File: src/rtl/down_count_monitor.sv
// -----------------------------------------------------------------------------
// down_count_monitor
//
// Purpose:
//   Qualifies the q bus of a ripple (asynchronous T-flip-flop) down counter.
//   The bus is brought into the clk domain through a two-flop synchronizer.
//   It is then filtered so that a value is accepted only after STABLE_CYCLES
//   further consecutive equal samples. Each accepted step is checked: a legal
//   decrement, the 0 -> max wrap, or an illegal jump.
//
// Parameters:
//   WIDTH          width of the monitored count bus
//   STABLE_CYCLES  equal synchronized samples needed before acceptance (1..7)
//   WRAP_W         width of the saturating wrap event counter
//
// Ports:
//   clk              system clock, rising edge
//   rst              synchronous active-high reset
//   cnt_in           raw counter q bus, asynchronous to clk
//   err_clr          clears step_err_sticky (a new error on the same edge wins)
//   cnt_stable       last accepted count
//   new_val          one-cycle pulse when cnt_stable takes a new value
//   wrap_pulse       one-cycle pulse on an accepted 0 -> 2^WIDTH-1 step
//   wrap_count       saturating number of wraps since reset
//   step_err         one-cycle pulse on an accepted illegal step
//   step_err_sticky  latched step error
// -----------------------------------------------------------------------------
module down_count_monitor #(
    parameter int WIDTH         = 4,
    parameter int STABLE_CYCLES = 2,
    parameter int WRAP_W        = 8
) (
    input  logic              clk,
    input  logic              rst,
    input  logic [WIDTH-1:0]  cnt_in,
    input  logic              err_clr,
    output logic [WIDTH-1:0]  cnt_stable,
    output logic              new_val,
    output logic              wrap_pulse,
    output logic [WRAP_W-1:0] wrap_count,
    output logic              step_err,
    output logic              step_err_sticky
);

    typedef enum logic [1:0] {
        ST_FILL  = 2'd0,
        ST_INIT  = 2'd1,
        ST_TRACK = 2'd2
    } state_t;

    localparam logic [2:0]        RUN_MAX  = 3'(STABLE_CYCLES);
    localparam logic [2:0]        RUN_ONE  = 3'd1;
    localparam logic [WIDTH-1:0]  CNT_ZERO = {WIDTH{1'b0}};
    localparam logic [WIDTH-1:0]  CNT_ONE  = WIDTH'(1);
    localparam logic [WIDTH-1:0]  CNT_MAX  = {WIDTH{1'b1}};
    localparam logic [WRAP_W-1:0] WRAP_ONE = WRAP_W'(1);
    localparam logic [WRAP_W-1:0] WRAP_MAX = {WRAP_W{1'b1}};

    // A legal step is exactly one below the held value.
    // From zero, the only legal step is the wrap, which is handled separately.
    function automatic logic is_decrement(input logic [WIDTH-1:0] old_v,
                                          input logic [WIDTH-1:0] new_v);
        return (old_v != CNT_ZERO) && (new_v == (old_v - CNT_ONE));
    endfunction

    state_t            state_q, state_d;
    logic              fill_q, fill_d;
    logic              primed_q, primed_d;
    logic [WIDTH-1:0]  s1_q, s1_d;
    logic [WIDTH-1:0]  s2_q, s2_d;
    logic [WIDTH-1:0]  cand_q, cand_d;
    logic [2:0]        run_q, run_d;
    logic [WIDTH-1:0]  cnt_stable_q, cnt_stable_d;
    logic              new_val_q, new_val_d;
    logic              wrap_pulse_q, wrap_pulse_d;
    logic [WRAP_W-1:0] wrap_count_q, wrap_count_d;
    logic              step_err_q, step_err_d;
    logic              sticky_q, sticky_d;
    logic              accept_s;

    // Next-state logic: synchronizer, fill sequencing, glitch filter and step checker.
    always_comb begin
        s1_d         = cnt_in;
        s2_d         = s1_q;
        state_d      = state_q;
        fill_d       = fill_q;
        primed_d     = primed_q;
        cand_d       = cand_q;
        run_d        = run_q;
        cnt_stable_d = cnt_stable_q;
        new_val_d    = 1'b0;
        wrap_pulse_d = 1'b0;
        wrap_count_d = wrap_count_q;
        step_err_d   = 1'b0;
        accept_s     = 1'b0;

        if (err_clr) begin
            sticky_d = 1'b0;
        end else begin
            sticky_d = sticky_q;
        end

        // Filter runs once s2 holds real samples.
        // The first filter edge always reloads the candidate, so the
        // post-reset cand value of 0 is never mistaken for a sample.
        if (state_q != ST_FILL) begin
            if (!primed_q || (s2_q != cand_q)) begin
                cand_d   = s2_q;
                run_d    = 3'd0;
                primed_d = 1'b1;
            end else if (run_q < RUN_MAX) begin
                run_d    = run_q + RUN_ONE;
                accept_s = (run_q == (RUN_MAX - RUN_ONE));
            end else begin
                run_d = run_q;
            end
        end else begin
            run_d = run_q;
        end

        case (state_q)
            ST_FILL: begin
                // Two edges are needed after reset before s2 carries a real sample.
                if (fill_q) begin
                    fill_d  = 1'b0;
                    state_d = ST_INIT;
                end else begin
                    fill_d = 1'b1;
                end
            end
            ST_INIT: begin
                if (accept_s) begin
                    cnt_stable_d = cand_q;
                    new_val_d    = 1'b1;
                    state_d      = ST_TRACK;
                end else begin
                    state_d = ST_INIT;
                end
            end
            ST_TRACK: begin
                if (accept_s && (cand_q != cnt_stable_q)) begin
                    cnt_stable_d = cand_q;
                    new_val_d    = 1'b1;
                    if ((cnt_stable_q == CNT_ZERO) && (cand_q == CNT_MAX)) begin
                        wrap_pulse_d = 1'b1;
                        if (wrap_count_q != WRAP_MAX) begin
                            wrap_count_d = wrap_count_q + WRAP_ONE;
                        end else begin
                            wrap_count_d = wrap_count_q;
                        end
                    end else if (is_decrement(cnt_stable_q, cand_q)) begin
                        wrap_pulse_d = 1'b0;
                    end else begin
                        step_err_d = 1'b1;
                        sticky_d   = 1'b1;
                    end
                end else begin
                    // An acceptance equal to the held value was only a glitch that returned.
                    cnt_stable_d = cnt_stable_q;
                end
            end
            default: begin
                state_d = ST_FILL;
                fill_d  = 1'b0;
            end
        endcase
    end

    // State and output registers with synchronous reset.
    always_ff @(posedge clk) begin
        if (rst) begin
            state_q      <= ST_FILL;
            fill_q       <= 1'b0;
            primed_q     <= 1'b0;
            s1_q         <= {WIDTH{1'b0}};
            s2_q         <= {WIDTH{1'b0}};
            cand_q       <= {WIDTH{1'b0}};
            run_q        <= 3'd0;
            cnt_stable_q <= {WIDTH{1'b0}};
            new_val_q    <= 1'b0;
            wrap_pulse_q <= 1'b0;
            wrap_count_q <= {WRAP_W{1'b0}};
            step_err_q   <= 1'b0;
            sticky_q     <= 1'b0;
        end else begin
            state_q      <= state_d;
            fill_q       <= fill_d;
            primed_q     <= primed_d;
            s1_q         <= s1_d;
            s2_q         <= s2_d;
            cand_q       <= cand_d;
            run_q        <= run_d;
            cnt_stable_q <= cnt_stable_d;
            new_val_q    <= new_val_d;
            wrap_pulse_q <= wrap_pulse_d;
            wrap_count_q <= wrap_count_d;
            step_err_q   <= step_err_d;
            sticky_q     <= sticky_d;
        end
    end

    assign cnt_stable      = cnt_stable_q;
    assign new_val         = new_val_q;
    assign wrap_pulse      = wrap_pulse_q;
    assign wrap_count      = wrap_count_q;
    assign step_err        = step_err_q;
    assign step_err_sticky = sticky_q;

endmodule

File: config.mk
export PLATFORM = ihp-sg13g2
export DESIGN_NAME = down_count_monitor
export DESIGN_NICKNAME = d
export VERILOG_FILES = /design/src/rtl/down_count_monitor.sv
export SDC_FILE = /design/constraint.sdc
export NUM_CORES = 1
export LEC_CHECK = 0
export ABC_CLOCK_PERIOD_IN_PS = 1700
export BUFFER_PORTS_ARGS = -buffer_cell sg13g2_buf_2
export CORE_MARGIN = 17
export CORE_UTILIZATION = 40
export DETAILED_ROUTE_END_ITERATION = 8
export HOLD_SLACK_MARGIN = 0.05
export PLACE_DENSITY_LB_ADDON = 0.12
export SKIP_CTS_REPAIR_TIMING = 1
export SYNTH_ARGS = -nofsm -noshare
export SYNTH_HDL_FRONTEND = slang
export SYNTH_SLANG_ARGS = --single-unit
File: constraint.sdc
create_clock -name clk -period 1.7 [get_ports clk]
set_clock_uncertainty 0.2 [all_clocks]
set_input_delay 0.34 -clock clk [delete_from_list [all_inputs] [get_ports clk]]
set_output_delay 0.34 -clock clk [all_outputs]
set_load 0.03 [all_outputs]
After elaboration in Yosys (flattened, before gate mapping)
Index checks and enable logic that the tools add are counted.
- add/sub/neg operators: 3
- multipliers: 0
- div/mod/pow operators: 0
- magnitude comparators: 1
- equality and inequality tests: 11
- shifts and indexed selects: 0
- muxes and demuxes: 23
- bitwise logic cells: 2
- reductions and logical operators: 19
- operators with widths (operator ; number):
    two-way mux 1 bit ; 13
    adder 8 x 1 -> 8 bit, second input constant ; 1
    two-way mux 4 bit ; 2
    != test 4 bit ; 2
    != test 8 bit, second input constant ; 1
    case mux 4 bit (2 select lines) ; 1
    two-way mux 3 bit ; 2
    != test 2 bit, second input constant ; 3
    case mux 2 bit (3 select lines) ; 1
    AND reduction 2 bit ; 3
    nonzero test 2 bit ; 3
    == test 4 bit ; 1
    == test 4 bit, second input constant ; 1
    logical NOT 4 bit ; 1
    two-way mux 2 bit ; 2
    case mux 1 bit (2 select lines) ; 2
    AND reduction 4 bit ; 1
    nonzero test 4 bit ; 1
    OR reduction 4 bit ; 1
    subtractor 4 x 1 -> 4 bit, second input constant ; 1
    adder 3 x 1 -> 3 bit, second input constant ; 1
    == test 3 x 1 -> 1 bit, second input constant ; 1
    logical AND 1 bit ; 3
    less-than comparator 3 x 2 -> 1 bit, second input constant ; 1
    other kinds (9) ; 10
- bits in registers: 35
- latch bits: 0
- bits in writable memories: 0
- ROM bits: 0
- bits of input ports: 7
- output and inout port bits: 16
- logic and storage cells: 72
- memories: 0

Logic depth before layout (Yosys ltp)
Gate-level depths: netlist (run 1).
- word-level depth: 7
- depth in mapped cells: 8

Worst setup path before layout (run 1)
OpenSTA, ideal clock, no wires.
- kind: register to register
- from: register cand_q[3]
- to: register wrap_count_q[4], in the netlist wrap_count[4]
- library setup time: 0.122 ns
- arrival time: 1.117 ns
- required time: 1.378 ns
- path slack: 0.261 ns
- stages on the path, launching flop included: 7
- clock period less this slack: 1.439 ns
- cells stage by stage: dfrbpq_1 xnor2_1 nand4_1 or4_1 buf_4 nor3_1 mux2_1
- longest elaborated chain between the ends: 6
- elaborated cells on any way between the ends: 9
- ends and longest elaborated chain (what ; line ; text):
    from (decl) ; 71 ; logic [WIDTH-1:0] cand_q, cand_d;
    from (signal assigned) ; 177 ; cand_q <= {WIDTH{1'b0}};
    from (signal assigned) ; 191 ; cand_q <= cand_d;
    != test 4 bit ; 107 ; if (!primed_q || (s2_q != cand_q)) begin
    logical OR 1 bit ; 107 ;
    two-way mux 1 bit ; 107 ;
    two-way mux 1 bit ; 106 ; if (state_q != ST_FILL) begin
    logical AND 1 bit ; 141 ; if (accept_s && (cand_q != cnt_stable_q)) begin
    AND reduction 4 bit (no source line) * ; -- ;
    to (signal assigned) ; 182 ; wrap_count_q <= {WRAP_W{1'b0}};
    to (signal assigned) ; 196 ; wrap_count_q <= wrap_count_d;
    to (decl) ; 76 ; logic [WRAP_W-1:0] wrap_count_q, wrap_count_d;
Mark *: on every way between the ends. The rest lies on a longest branch, timed or not.
A chain may end at the register's enable or synchronous reset.

Final worst setup path (run 1)
- from: register cand_q[0]
- to: register wrap_count_q[3], in the netlist wrap_count[3]
The elaborated chain is that of the path after synthesis.

==> flow_metrics.py, run 1 <==
metrics = {
    "power_and_ir_drop": {
        "p_total_uw": 1610,
        "p_seq_share_pct": 70.8,
        "pwr-share-clk_pct": 24.7,
        "netSwitchingFraction_pct": 15.1,
        "power.switching_uw": 243,
        "peakVddDrop_mv": 1.85,
        "power.density_nw_per_um2": 415,
        "leakage_uw": 0.259,
        "pwr-share-comb_pct": 4.5,
        "p_int_uw": 1370,
    },
    "yosys": {
        "yosysWarningCount": 1,
        "yosysMostFrequentCell": "dfrbpq_1",
        "synth_flop_cell": "dfrbpq_1",
        "post-synth-top-area-cell": "dfrbpq_1",
        "synth_area_per_cell_sq_um": 17.5,
        "yosys.area.top_type_share_pct": 53.3,
        "synth_area_sq_um": 3220,
        "ys_seq_elements": 35,
        "seq_area_frac_synth_pct": 53.3,
        "syn_inst": 184,
        "synth_cell_types": 32,
        "netlist_top_cells_area": "dfrbpq_1, nor2b_1, mux2_1",
        "synth_top_cells_by_count": "dfrbpq_1, nor2b_1, nor2_1, nand2_1, a21oi_1",
    },
    "clocking": {
        "clk_pin_slew_ns": 0.04,
        "cts_tree": "built",
        "cts-buffers-inserted": 9,
        "clock_latency_ns": 0.23,
        "htreeDepth": 3,
        "clockBufferDepth": 2,
        "ctsRootBufferMaster": "buf_4",
        "clock-sinks": 35,
    },
    "floorplanning": {
        "die_x_microns": 124,
        "fp-row-count": 23,
        "start_util_pct": 41.4,
        "die_height_microns": 124,
        "core_area_sq_um": 7760,
        "tap_cells": 0,
        "io_pins": 23,
        "dieArea_sq_um": 15300,
    },
    "drt": {
        "wl_microns": 4640,
        "drcViolationCount": 0,
        "first_iter_violations": 28,
        "vias_per_cell": 5.13,
        "antenna_left": 0,
        "wire_per_inst_microns": 17.7,
        "vias": 1349,
        "firstDrtPassIters": 4,
    },
    "place": {
        "pre_cts_slack_ns": 0.150,
        "dp.cells": 244,
        "dp_hpwl_microns": 3400,
        "dpl-instance-area_sq_um": 3650,
        "place.gp.congestion": 0.467,
        "portBuffers": 22,
    },
    "global_routing": {
        "grt_pass1_vias": 1416,
        "grt_overflow_total": 0,
        "grt_most_used_layer": "Metal2",
        "antenna_found_initial": 0,
        "gr-usage-all-layers_pct": 4.71,
        "gr-usage-metal3_pct": 7.75,
        "grt_max_degree": 9,
        "grt_pass1_wl_microns": 7880,
        "metal2_usage_pct": 11.6,
        "grt_use_metal4_pct": 0,
    },
    "cells_and_area": {
        "syn_to_final_growth_pct": 20.8,
        "diodes": 0,
        "final_nets": 267,
        "num-fill-cells": 446,
        "fin_cells": 263,
        "drive_above_1_share_pct": 14.1,
        "post-route-cell-area_sq_um": 3880,
    },
    "worst_setup_path": {
        "path_max_fanout": 7,
        "timing.rr.start": "cand_q[0]$_SDFFE_PP0P_",
        "worstRegToRegCells": 7,
        "r2r_end": "wrap_count[3]$_SDFFE_PP0P_",
        "cp-end-kind": "flop",
        "endpoint": "wrap_count[3]$_SDFFE_PP0P_",
        "regToRegSetupSlack_ns": 0.1,
        "arrival_ns": 1.50,
        "path_class": "reg2reg",
        "start_kind": "flop",
        "worstPathRequired_ns": 1.60,
        "crit_start": "cand_q[0]$_SDFFE_PP0P_",
    },
    "timing": {
        "slew_viol_final": 0,
        "slew_headroom_pct": 89.4,
        "fin_hold_ws_ns": 0.0562,
        "fanout_violations": 0,
        "finalHoldViolations": 0,
        "tightest_slew_ns": 0.266,
        "final-setup-viol-count": 0,
        "period_minus_slack_ns": 1.60,
        "final.period_utilization_pct": 94.3,
        "max_freq_mhz": 624,
        "setup_slack_ns": 0.0973,
    },
    "min_path": {
        "worstHoldPathType": "reg2reg",
    },
    "job": {
        "maxCapViolations": 0,
    },
    "outcome": {
        "status": "finished clean",
    },
}
==> worst min-delay path by stage <==
stage | startpoint | end | cells past startpoint
2_1_floorplan | s1_q[0]$_SDFF_PP0_ | s2_q[0]$_SDFF_PP0_ | 1
3_3_place_gp | s1_q[2]$_SDFF_PP0_ | s2_q[2]$_SDFF_PP0_ | 1
3_5_place_dp | s1_q[2]$_SDFF_PP0_ | s2_q[2]$_SDFF_PP0_ | 1
4_1_cts | cnt_in[0] | s1_q[0]$_SDFF_PP0_ | 2
5_1_grt | s1_q[2]$_SDFF_PP0_ | s2_q[2]$_SDFF_PP0_ | 1
6_report | s1_q[3]$_SDFF_PP0_ | s2_q[3]$_SDFF_PP0_ | 1
==> sequential cells by signal (all words and copies together), names as in the netlist <==
register / cells
cand_q: 4
state_q: 2
wrap_count: 8
s1_q: 4
s2_q: 4
step_err_sticky: 1
primed_q: 1
new_val: 1
cnt_stable: 4
step_err: 1
fill_q: 1
run_q: 3
wrap_pulse: 1
==> per-layer routing <==
layer   vias up  routed length [microns]
Metal1      770                        -
Metal2      577                     2490
Metal3        2                     2120
Metal4        0                       33
Metal5        -                        0
==> power by group through the flow <==
stage	clock [uW]	combinational [uW]	sequential, uW
after floorplan	0	55.5	1150
after detailed placement	0	67.3	1160
after CTS	416	67.9	1140
final	398	73.1	1140
after global placement	0	68.2	1150
after global routing	457	84.8	1140
==> area by class of cell <==
class / instances / area (sq um) / share of cell area, %
Inverter: 8 / 43.5 / 1.12
Timing Repair Buffer: 38 / 354 / 9.11
Clock inverter: 5 / 27.2 / 0.701
Clock buffer: 9 / 131 / 3.36
Tie cell: 35 / 254 / 6.54
Multi-Input combinational cell: 133 / 1360 / 35.0
Sequential cell: 35 / 1710 / 44.1
==> cells by family (layout without fill, tap and decap cells) <==
family,count (synthesis),count (layout),synth area share (%)
mux,7,7,3.95
buf+inv,15,60,4.17
xor+xnor,9,9,4.06
simple gates,91,91,26.2
compound gates,26,26,8.07
flops,35,35,53.3
other cells,1,35,0.226
==> placed cells by master (no fill, tap or decap), types with 2 or more instances in the layout <==
| master | count |
|---|---|
| dfrbpq_1 | 35 |
| tiehi | 35 |
| nor2b_1 | 25 |
| buf_2 | 23 |
| nor2_1 | 17 |
| nand2_1 | 14 |
| a21oi_1 | 13 |
| inv_1 | 13 |
| buf_1 | 11 |
| buf_4 | 9 |
| xnor2_1 | 8 |
| o21ai_1 | 8 |
| mux2_1 | 7 |
| nand4_1 | 6 |
| nand2b_1 | 4 |
| and2_1 | 4 |
| dlygate4sd3_1 | 4 |
| or4_1 | 3 |
| or3_1 | 3 |
| or2_2 | 2 |
| nand3b_1 | 2 |
| a21o_1 | 2 |
| nor4_1 | 2 |
| or2_1 | 2 |
| a221oi_1 | 2 |
| nor3_1 | 2 |
==> stage by stage <==
stage	util [%]	TNS (ns)
global placement	47.1	0
global route	50.0	-0.000624
detailed placement	47.1	0
floorplan	-	0
CTS	49.1	0
finish	50.0	0
==> critical path: stages (launching register included) <==
cell	delay, ns
dfrbpq_1	0.26
nor2b_1	0.20
nand4_1	0.16
or4_1	0.20
buf_2	0.12
buf_1	0.09
or3_1	0.16
a21oi_1	0.09
Power figures use the tool's default switching activity.
==> inputs of run 2 (changes only) <==
--- a/config.mk
+++ b/config.mk
@@ -5,8 +5,10 @@
 export SDC_FILE = /design/constraint.sdc
 export NUM_CORES = 1
 export LEC_CHECK = 0
+export ABC_AREA = 1
 export ABC_CLOCK_PERIOD_IN_PS = 1700
 export BUFFER_PORTS_ARGS = -buffer_cell sg13g2_buf_2
+export CORE_ASPECT_RATIO = 2
 export CORE_MARGIN = 17
 export CORE_UTILIZATION = 40
 export DETAILED_ROUTE_END_ITERATION = 8
==> run 2 against run 1 <==
Via count rose by 3.9%. Total power is 2.8% higher. Sequential share of layout area increased by 0.48 points. Non-clock buffer count up 2. Combinational power is 40% higher. Sequential power hardly changed. Largest power group unchanged. Highest routed layer unchanged.
==> flow_metrics.py, run 2 <==
metrics = {
    "outcome": {
        "status": "finished clean",
    },
    "place": {
        "portBuffers": 22,
        "dp_hpwl_microns": 4100,
        "place.gp.congestion": 0.481,
    },
    "worst_setup_path": {
        "worstRegToRegCells": 10,
        "regToRegSetupSlack_ns": 0.18,
        "start_kind": "flop",
        "endpoint": "wrap_count[6]$_SDFFE_PP0P_",
        "arrival_ns": 1.43,
        "crit_start": "cand_q[0]$_SDFFE_PP0P_",
        "path_class": "reg2reg",
        "crit_family": "simple AND/OR/NAND/NOR gates",
        "worstPathRequired_ns": 1.60,
        "cp_num_cells": 10,
        "timing.rr.start": "cand_q[0]$_SDFFE_PP0P_",
        "worst-path-buf-inv": 2,
        "path_cells": "inv_4 -> nand2_1 -> nand3_1 -> nor2b_2 -> nand3_1 -> nor2_2 -> nand2_1 -> inv_1 -> nand2_1 -> a21oi_1",
        "slowest_stage": "dfrbpq_1",
        "r2r_end": "wrap_count[6]$_SDFFE_PP0P_",
        "slowest_delay_ns": 0.24,
        "path_max_fanout": 5,
        "cp-end-kind": "flop",
        "critPathMostFrequentCell": "nand2_1",
    },
    "global_routing": {
        "grt_overflow_total": 0,
        "grt_pass1_vias": 1346,
        "grt_max_degree": 9,
        "gr-usage-all-layers_pct": 5.52,
        "antenna_found_initial": 0,
        "grt_pass1_wl_microns": 8520,
    },
    "power_and_ir_drop": {
        "leakage_uw": 0.237,
        "p_seq_share_pct": 69.9,
        "netSwitchingFraction_pct": 16.3,
        "pwr-share-comb_pct": 6.2,
        "peakVddDrop_mv": 2.46,
        "p_int_uw": 1390,
        "power.density_nw_per_um2": 432,
        "power.switching_uw": 271,
        "pwr-share-clk_pct": 24.0,
    },
    "clocking": {
        "clk_pin_slew_ns": 0.04,
        "ctsRootBufferMaster": "buf_4",
        "cts-buffers-inserted": 9,
        "htreeDepth": 3,
        "cts_tree": "built",
        "clock-sinks": 35,
        "clockBufferDepth": 2,
        "clock_latency_ns": 0.23,
    },
    "yosys": {
        "synth_cell_types": 26,
        "yosys.area.top_type_share_pct": 55.4,
        "synth_flop_cell": "dfrbpq_1",
        "yosysMostFrequentCell": "dfrbpq_1",
        "post-synth-top-area-cell": "dfrbpq_1",
        "syn_inst": 196,
        "synth_area_sq_um": 3100,
        "netlist_top_cells_area": "dfrbpq_1, nor2_1, nand2_1",
        "synth_area_per_cell_sq_um": 15.8,
        "seq_area_frac_synth_pct": 55.4,
        "yosysWarningCount": 1,
        "synth_top_cells_by_count": "dfrbpq_1, nor2_1, nand2_1, inv_1, a21oi_1",
        "ys_seq_elements": 35,
    },
    "timing": {
        "rsz0062_at_grt": "no",
        "period_minus_slack_ns": 1.52,
        "tightest_slew_ns": 0.199,
        "fin_hold_ws_ns": 0.0569,
        "slew_viol_final": 0,
        "slew_headroom_pct": 92.1,
        "final.period_utilization_pct": 89.6,
        "max_freq_mhz": 657,
        "fanout_violations": 0,
        "final.setup.tns_ns": 0,
        "finalHoldViolations": 0,
        "final-setup-viol-count": 0,
    },
    "floorplanning": {
        "core_area_sq_um": 7490,
        "dieArea_sq_um": 15200,
        "fp-row-count": 32,
        "die_height_microns": 158,
        "die_x_microns": 96.2,
        "io_pins": 23,
        "start_util_pct": 41.4,
        "tap_cells": 0,
    },
    "drt": {
        "first_iter_violations": 72,
        "drcViolationCount": 0,
        "antenna_left": 0,
        "wire_per_inst_microns": 19.4,
        "vias": 1401,
        "wl_microns": 5400,
        "firstDrtPassIters": 4,
        "vias_per_cell": 5.04,
    },
    "cells_and_area": {
        "drive_above_1_share_pct": 15.5,
        "final_cell_mix": "dfrbpq_1, tiehi, nor2_1",
        "final_nets": 282,
        "diodes": 0,
        "syn_to_final_growth_pct": 24.1,
        "largest_reg_flops": 8,
    },
    "job": {
        "maxCapViolations": 0,
    },
    "min_path": {
        "worstHoldPathType": "reg2reg",
    },
}
[run 2: kinds of logic (layout without fill, tap and decap cells)]
family,count (synthesis),in the layout,share of synthesized area (%)
compound gates,27,27,7.91
simple gates,96,96,26.7
flops,35,35,55.4
xor+xnor,9,9,4.22
other cells,1,35,0.234
buf+inv,28,76,5.62
[run 2: worst min-delay path by stage]
stage	start	endpoint	slack (ns)	cells past startpoint
after floorplan	s1_q[0]$_SDFF_PP0_	s2_q[0]$_SDFF_PP0_	0.05	1
after global placement	s1_q[0]$_SDFF_PP0_	s2_q[0]$_SDFF_PP0_	0.05	1
after detailed placement	s1_q[0]$_SDFF_PP0_	s2_q[0]$_SDFF_PP0_	0.05	1
after CTS	err_clr	step_err_sticky$_SDFF_PP0_	0.04	2
after global routing	s1_q[0]$_SDFF_PP0_	s2_q[0]$_SDFF_PP0_	0.06	1
final	s1_q[0]$_SDFF_PP0_	s2_q[0]$_SDFF_PP0_	0.06	1
[run 2: final cells by class]
cell class                      instances  area, sq um
Clock buffer                            9          131
Tie cell                               35          254
Sequential cell                        35         1710
Clock inverter                          5         27.2
Multi-Input combinational cell        132         1200
Timing Repair Buffer                   40          383
Inverter                               22          129
Fill cell                             471         3650
[run 2: routing by layer]
layer / GRT usage (%) / routed length, microns / vias to the layer above
Metal4: 0.126 / 128 / 0
Metal2: 17.0 / 3580 / 595
Metal1: - / - / 784
Metal5: 0 / 0 / -
Metal3: 6.32 / 1700 / 22
[run 2: power by group through the flow]
stage                     clock [uW]  sequential, uW  combinational, uW
after floorplan                    0            1170               70.7
after global placement             0            1170               94.7
after detailed placement           0            1170               94.4
after CTS                        409            1160               94.9
after global routing             447            1160                119
final                            397            1160                102
[run 2: stage by stage]
stage | total power [uW] | std cells | setup WS (ns) | cell area, sq um | util (%)
finish | 1660 | 278 | 0.178 | 3840 | 51.3
global route | 1730 | 278 | 0.00627 | 3840 | 51.3
CTS | 1660 | 270 | 0.105 | 3730 | 49.8
detailed placement | 1270 | 256 | 0.139 | 3570 | 47.7
global placement | 1270 | 256 | 0.162 | 3570 | 47.7
floorplan | 1240 | 230 | 0.245 | 3340 | -
==> inputs of run 3 (changes only) <==
--- a/config.mk
+++ b/config.mk
@@ -6,15 +6,15 @@
 export NUM_CORES = 1
 export LEC_CHECK = 0
 export ABC_AREA = 1
-export ABC_CLOCK_PERIOD_IN_PS = 1700
+export ABC_CLOCK_PERIOD_IN_PS = 1900
 export BUFFER_PORTS_ARGS = -buffer_cell sg13g2_buf_2
 export CORE_ASPECT_RATIO = 2
 export CORE_MARGIN = 17
 export CORE_UTILIZATION = 40
+export CTS_BUF_LIST = sg13g2_buf_8
 export DETAILED_ROUTE_END_ITERATION = 8
 export HOLD_SLACK_MARGIN = 0.05
 export PLACE_DENSITY_LB_ADDON = 0.12
-export SKIP_CTS_REPAIR_TIMING = 1
 export SYNTH_ARGS = -nofsm -noshare
 export SYNTH_HDL_FRONTEND = slang
 export SYNTH_SLANG_ARGS = --single-unit
==> constraint.sdc (replaced) <==
create_clock -name clk -period 1.9 [get_ports clk]
set_clock_uncertainty 0.2 [all_clocks]
set_input_delay 0.38 -clock clk [delete_from_list [all_inputs] [get_ports clk]]
set_output_delay 0.38 -clock clk [all_outputs]
set_load 0.03 [all_outputs]
==> run 3 against run 2 <==
Critical path depth is the same. Die area is the same. Total power grew 1.4%. Highest routed layer unchanged. Sequential share of layout area grew 0.64 points.
==> flow_metrics.py, run 3 (synthesis gave the netlist of run 2 again) <==
metrics = {
    "outcome": {
        "status": "finished clean",
    },
    "power_and_ir_drop": {
        "netSwitchingFraction_pct": 16.0,
        "pwr-share-comb_pct": 5.0,
        "power.density_nw_per_um2": 444,
        "pwr-share-clk_pct": 33.2,
        "peakVddDrop_mv": 5.97,
        "power.switching_uw": 270,
        "leakage_uw": 0.239,
        "p_seq_share_pct": 61.9,
        "p_int_uw": 1410,
        "p_total_uw": 1680,
    },
    "drt": {
        "wire_per_inst_microns": 19.4,
        "first_iter_violations": 96,
        "wl_metal2_microns": 3390,
        "wl_microns": 5180,
        "firstDrtPassIters": 4,
        "metal3_length_microns": 1520,
        "route.metal4.wl_microns": 261,
        "vias": 1322,
        "vias_per_cell": 4.95,
        "drcViolationCount": 0,
        "antenna_left": 0,
    },
    "worst_setup_path": {
        "slowest_stage": "nand3_1",
        "worstPathRequired_ns": 1.75,
        "crit_family": "simple AND/OR/NAND/NOR gates",
        "worst-path-buf-inv": 2,
        "arrival_ns": 1.46,
        "start_kind": "flop",
        "cp-end-kind": "flop",
        "critPathMostFrequentCell": "nand3_1",
        "slowest_delay_ns": 0.25,
        "path_max_fanout": 8,
        "path_class": "reg2reg",
        "path_cells": "inv_4 -> nand2_1 -> nand3_1 -> nor2b_2 -> nand3_1 -> nor2_2 -> nand3_1 -> inv_2 -> nor2_1 -> nor2_1",
    },
    "floorplanning": {
        "fp-row-count": 32,
        "io_pins": 23,
        "tap_cells": 0,
        "die_x_microns": 96.2,
        "start_util_pct": 41.4,
        "dieArea_sq_um": 15200,
        "core_area_sq_um": 7490,
        "die_height_microns": 158,
    },
    "timing": {
        "fanout_violations": 0,
        "final-setup-viol-count": 0,
        "finalHoldViolations": 0,
        "final.period_utilization_pct": 84.8,
        "max_freq_mhz": 620,
        "rsz0062_at_grt": "no",
        "slew_viol_final": 0,
        "setup_slack_ns": 0.288,
        "tightest_slew_ns": 0.274,
        "period_minus_slack_ns": 1.61,
        "final.setup.tns_ns": 0,
        "slew_headroom_pct": 89.1,
    },
    "cells_and_area": {
        "diodes": 0,
        "final_cell_mix": "dfrbpq_1, tiehi, nor2_1",
        "drive_above_1_share_pct": 15.4,
        "multi_input_comb_area_sq_um": 1200,
        "post-route-cell-area_sq_um": 3790,
        "final_nets": 271,
        "seqCellArea_sq_um": 1710,
        "syn_to_final_growth_pct": 22.3,
        "largest_reg_flops": 8,
        "num-fill-cells": 476,
    },
    "clocking": {
        "ctsRootBufferMaster": "buf_8",
        "postCtsHoldBufs": 0,
        "cts_tree": "built",
        "clock_latency_ns": 0.17,
        "clockBufferDepth": 2,
        "clk_pin_slew_ns": 0.03,
        "htreeDepth": 3,
        "cts-buffers-inserted": 9,
        "cts_setup_buffers": 0,
        "cts_resized": 0,
        "clock-sinks": 35,
    },
    "global_routing": {
        "grt_max_degree": 9,
        "antenna_found_initial": 0,
        "grt_pass1_wl_microns": 8320,
        "gr-usage-all-layers_pct": 5.35,
        "grt_overflow_total": 0,
        "grt_pass1_vias": 1316,
    },
    "place": {
        "dp_hpwl_microns": 4080,
        "pre_cts_slack_ns": 0.289,
        "place.gp.congestion": 0.481,
        "portBuffers": 22,
        "dpl-instance-area_sq_um": 3550,
    },
    "min_path": {
        "worstHoldPathType": "reg2reg",
    },
    "job": {
        "maxCapViolations": 0,
    },
}
## run 3: cell types whose count changed in the layout (fill, tap and decap cells not counted), sizes merged
cell,before,now
dlygate4sd3,5,0
buf,44,38
## run 3: worst reg2reg max path: cells and delay by family (launching register included)
kind,cells,stage delay [ns]
and+or+nand+nor,8,0.95
buffers and inverters,2,0.13
DFF,1,0.23
## run 3: path summary, 6_finish.rpt
check,end,from,cells after the start,slack (ns)
setup / recovery,wrap_count[0]$_SDFFE_PP0P_,cand_q[0]$_SDFFE_PP0P_,10,0.29
hold / removal,s2_q[1]$_SDFF_PP0_,s1_q[1]$_SDFF_PP0_,1,0.05
setup reg to reg,wrap_count[0]$_SDFFE_PP0P_,cand_q[0]$_SDFFE_PP0P_,10,0.29
hold reg to reg,s2_q[1]$_SDFF_PP0_,s1_q[1]$_SDFF_PP0_,1,0.05
## run 3: cell type report
class | instances | area share (%)
Timing Repair Buffer | 29 | 6.61
Clock buffer | 9 | 5.60
Multi-Input combinational cell | 132 | 31.7
Inverter | 22 | 3.40
Sequential cell | 35 | 45.3
Tie cell | 35 | 6.70
Clock inverter | 5 | 0.718
## run 3: metal layers
| layer | vias to the layer above | track usage [%] | share of wire (%) |
|---|---|---|---|
| Metal5 | - | 0 | 0 |
| Metal4 | 0 | 0 | 5.0 |
| Metal3 | 26 | 6.01 | 29 |
| Metal2 | 528 | 16.7 | 66 |
| Metal1 | 768 | - | - |
## run 3: power by group through the flow
stage / Clock, uW / Combinational (uW) / Sequential, uW
floorplan: 0 / 63.2 / 1040
global placement: 0 / 83.1 / 1050
detailed placement: 0 / 82.7 / 1050
CTS: 578 / 83.1 / 1040
global route: 613 / 96.5 / 1040
finish: 558 / 83.4 / 1040
## run 3: through the flow
step,cells,util [%],hold slack (ns)
after CTS,267,50.6,0.0550
after global routing,267,50.6,0.0591
after detailed placement,253,47.4,0.0480
after global placement,253,47.4,0.0482
after floorplan,230,-,0.0464
final,267,50.6,0.0550
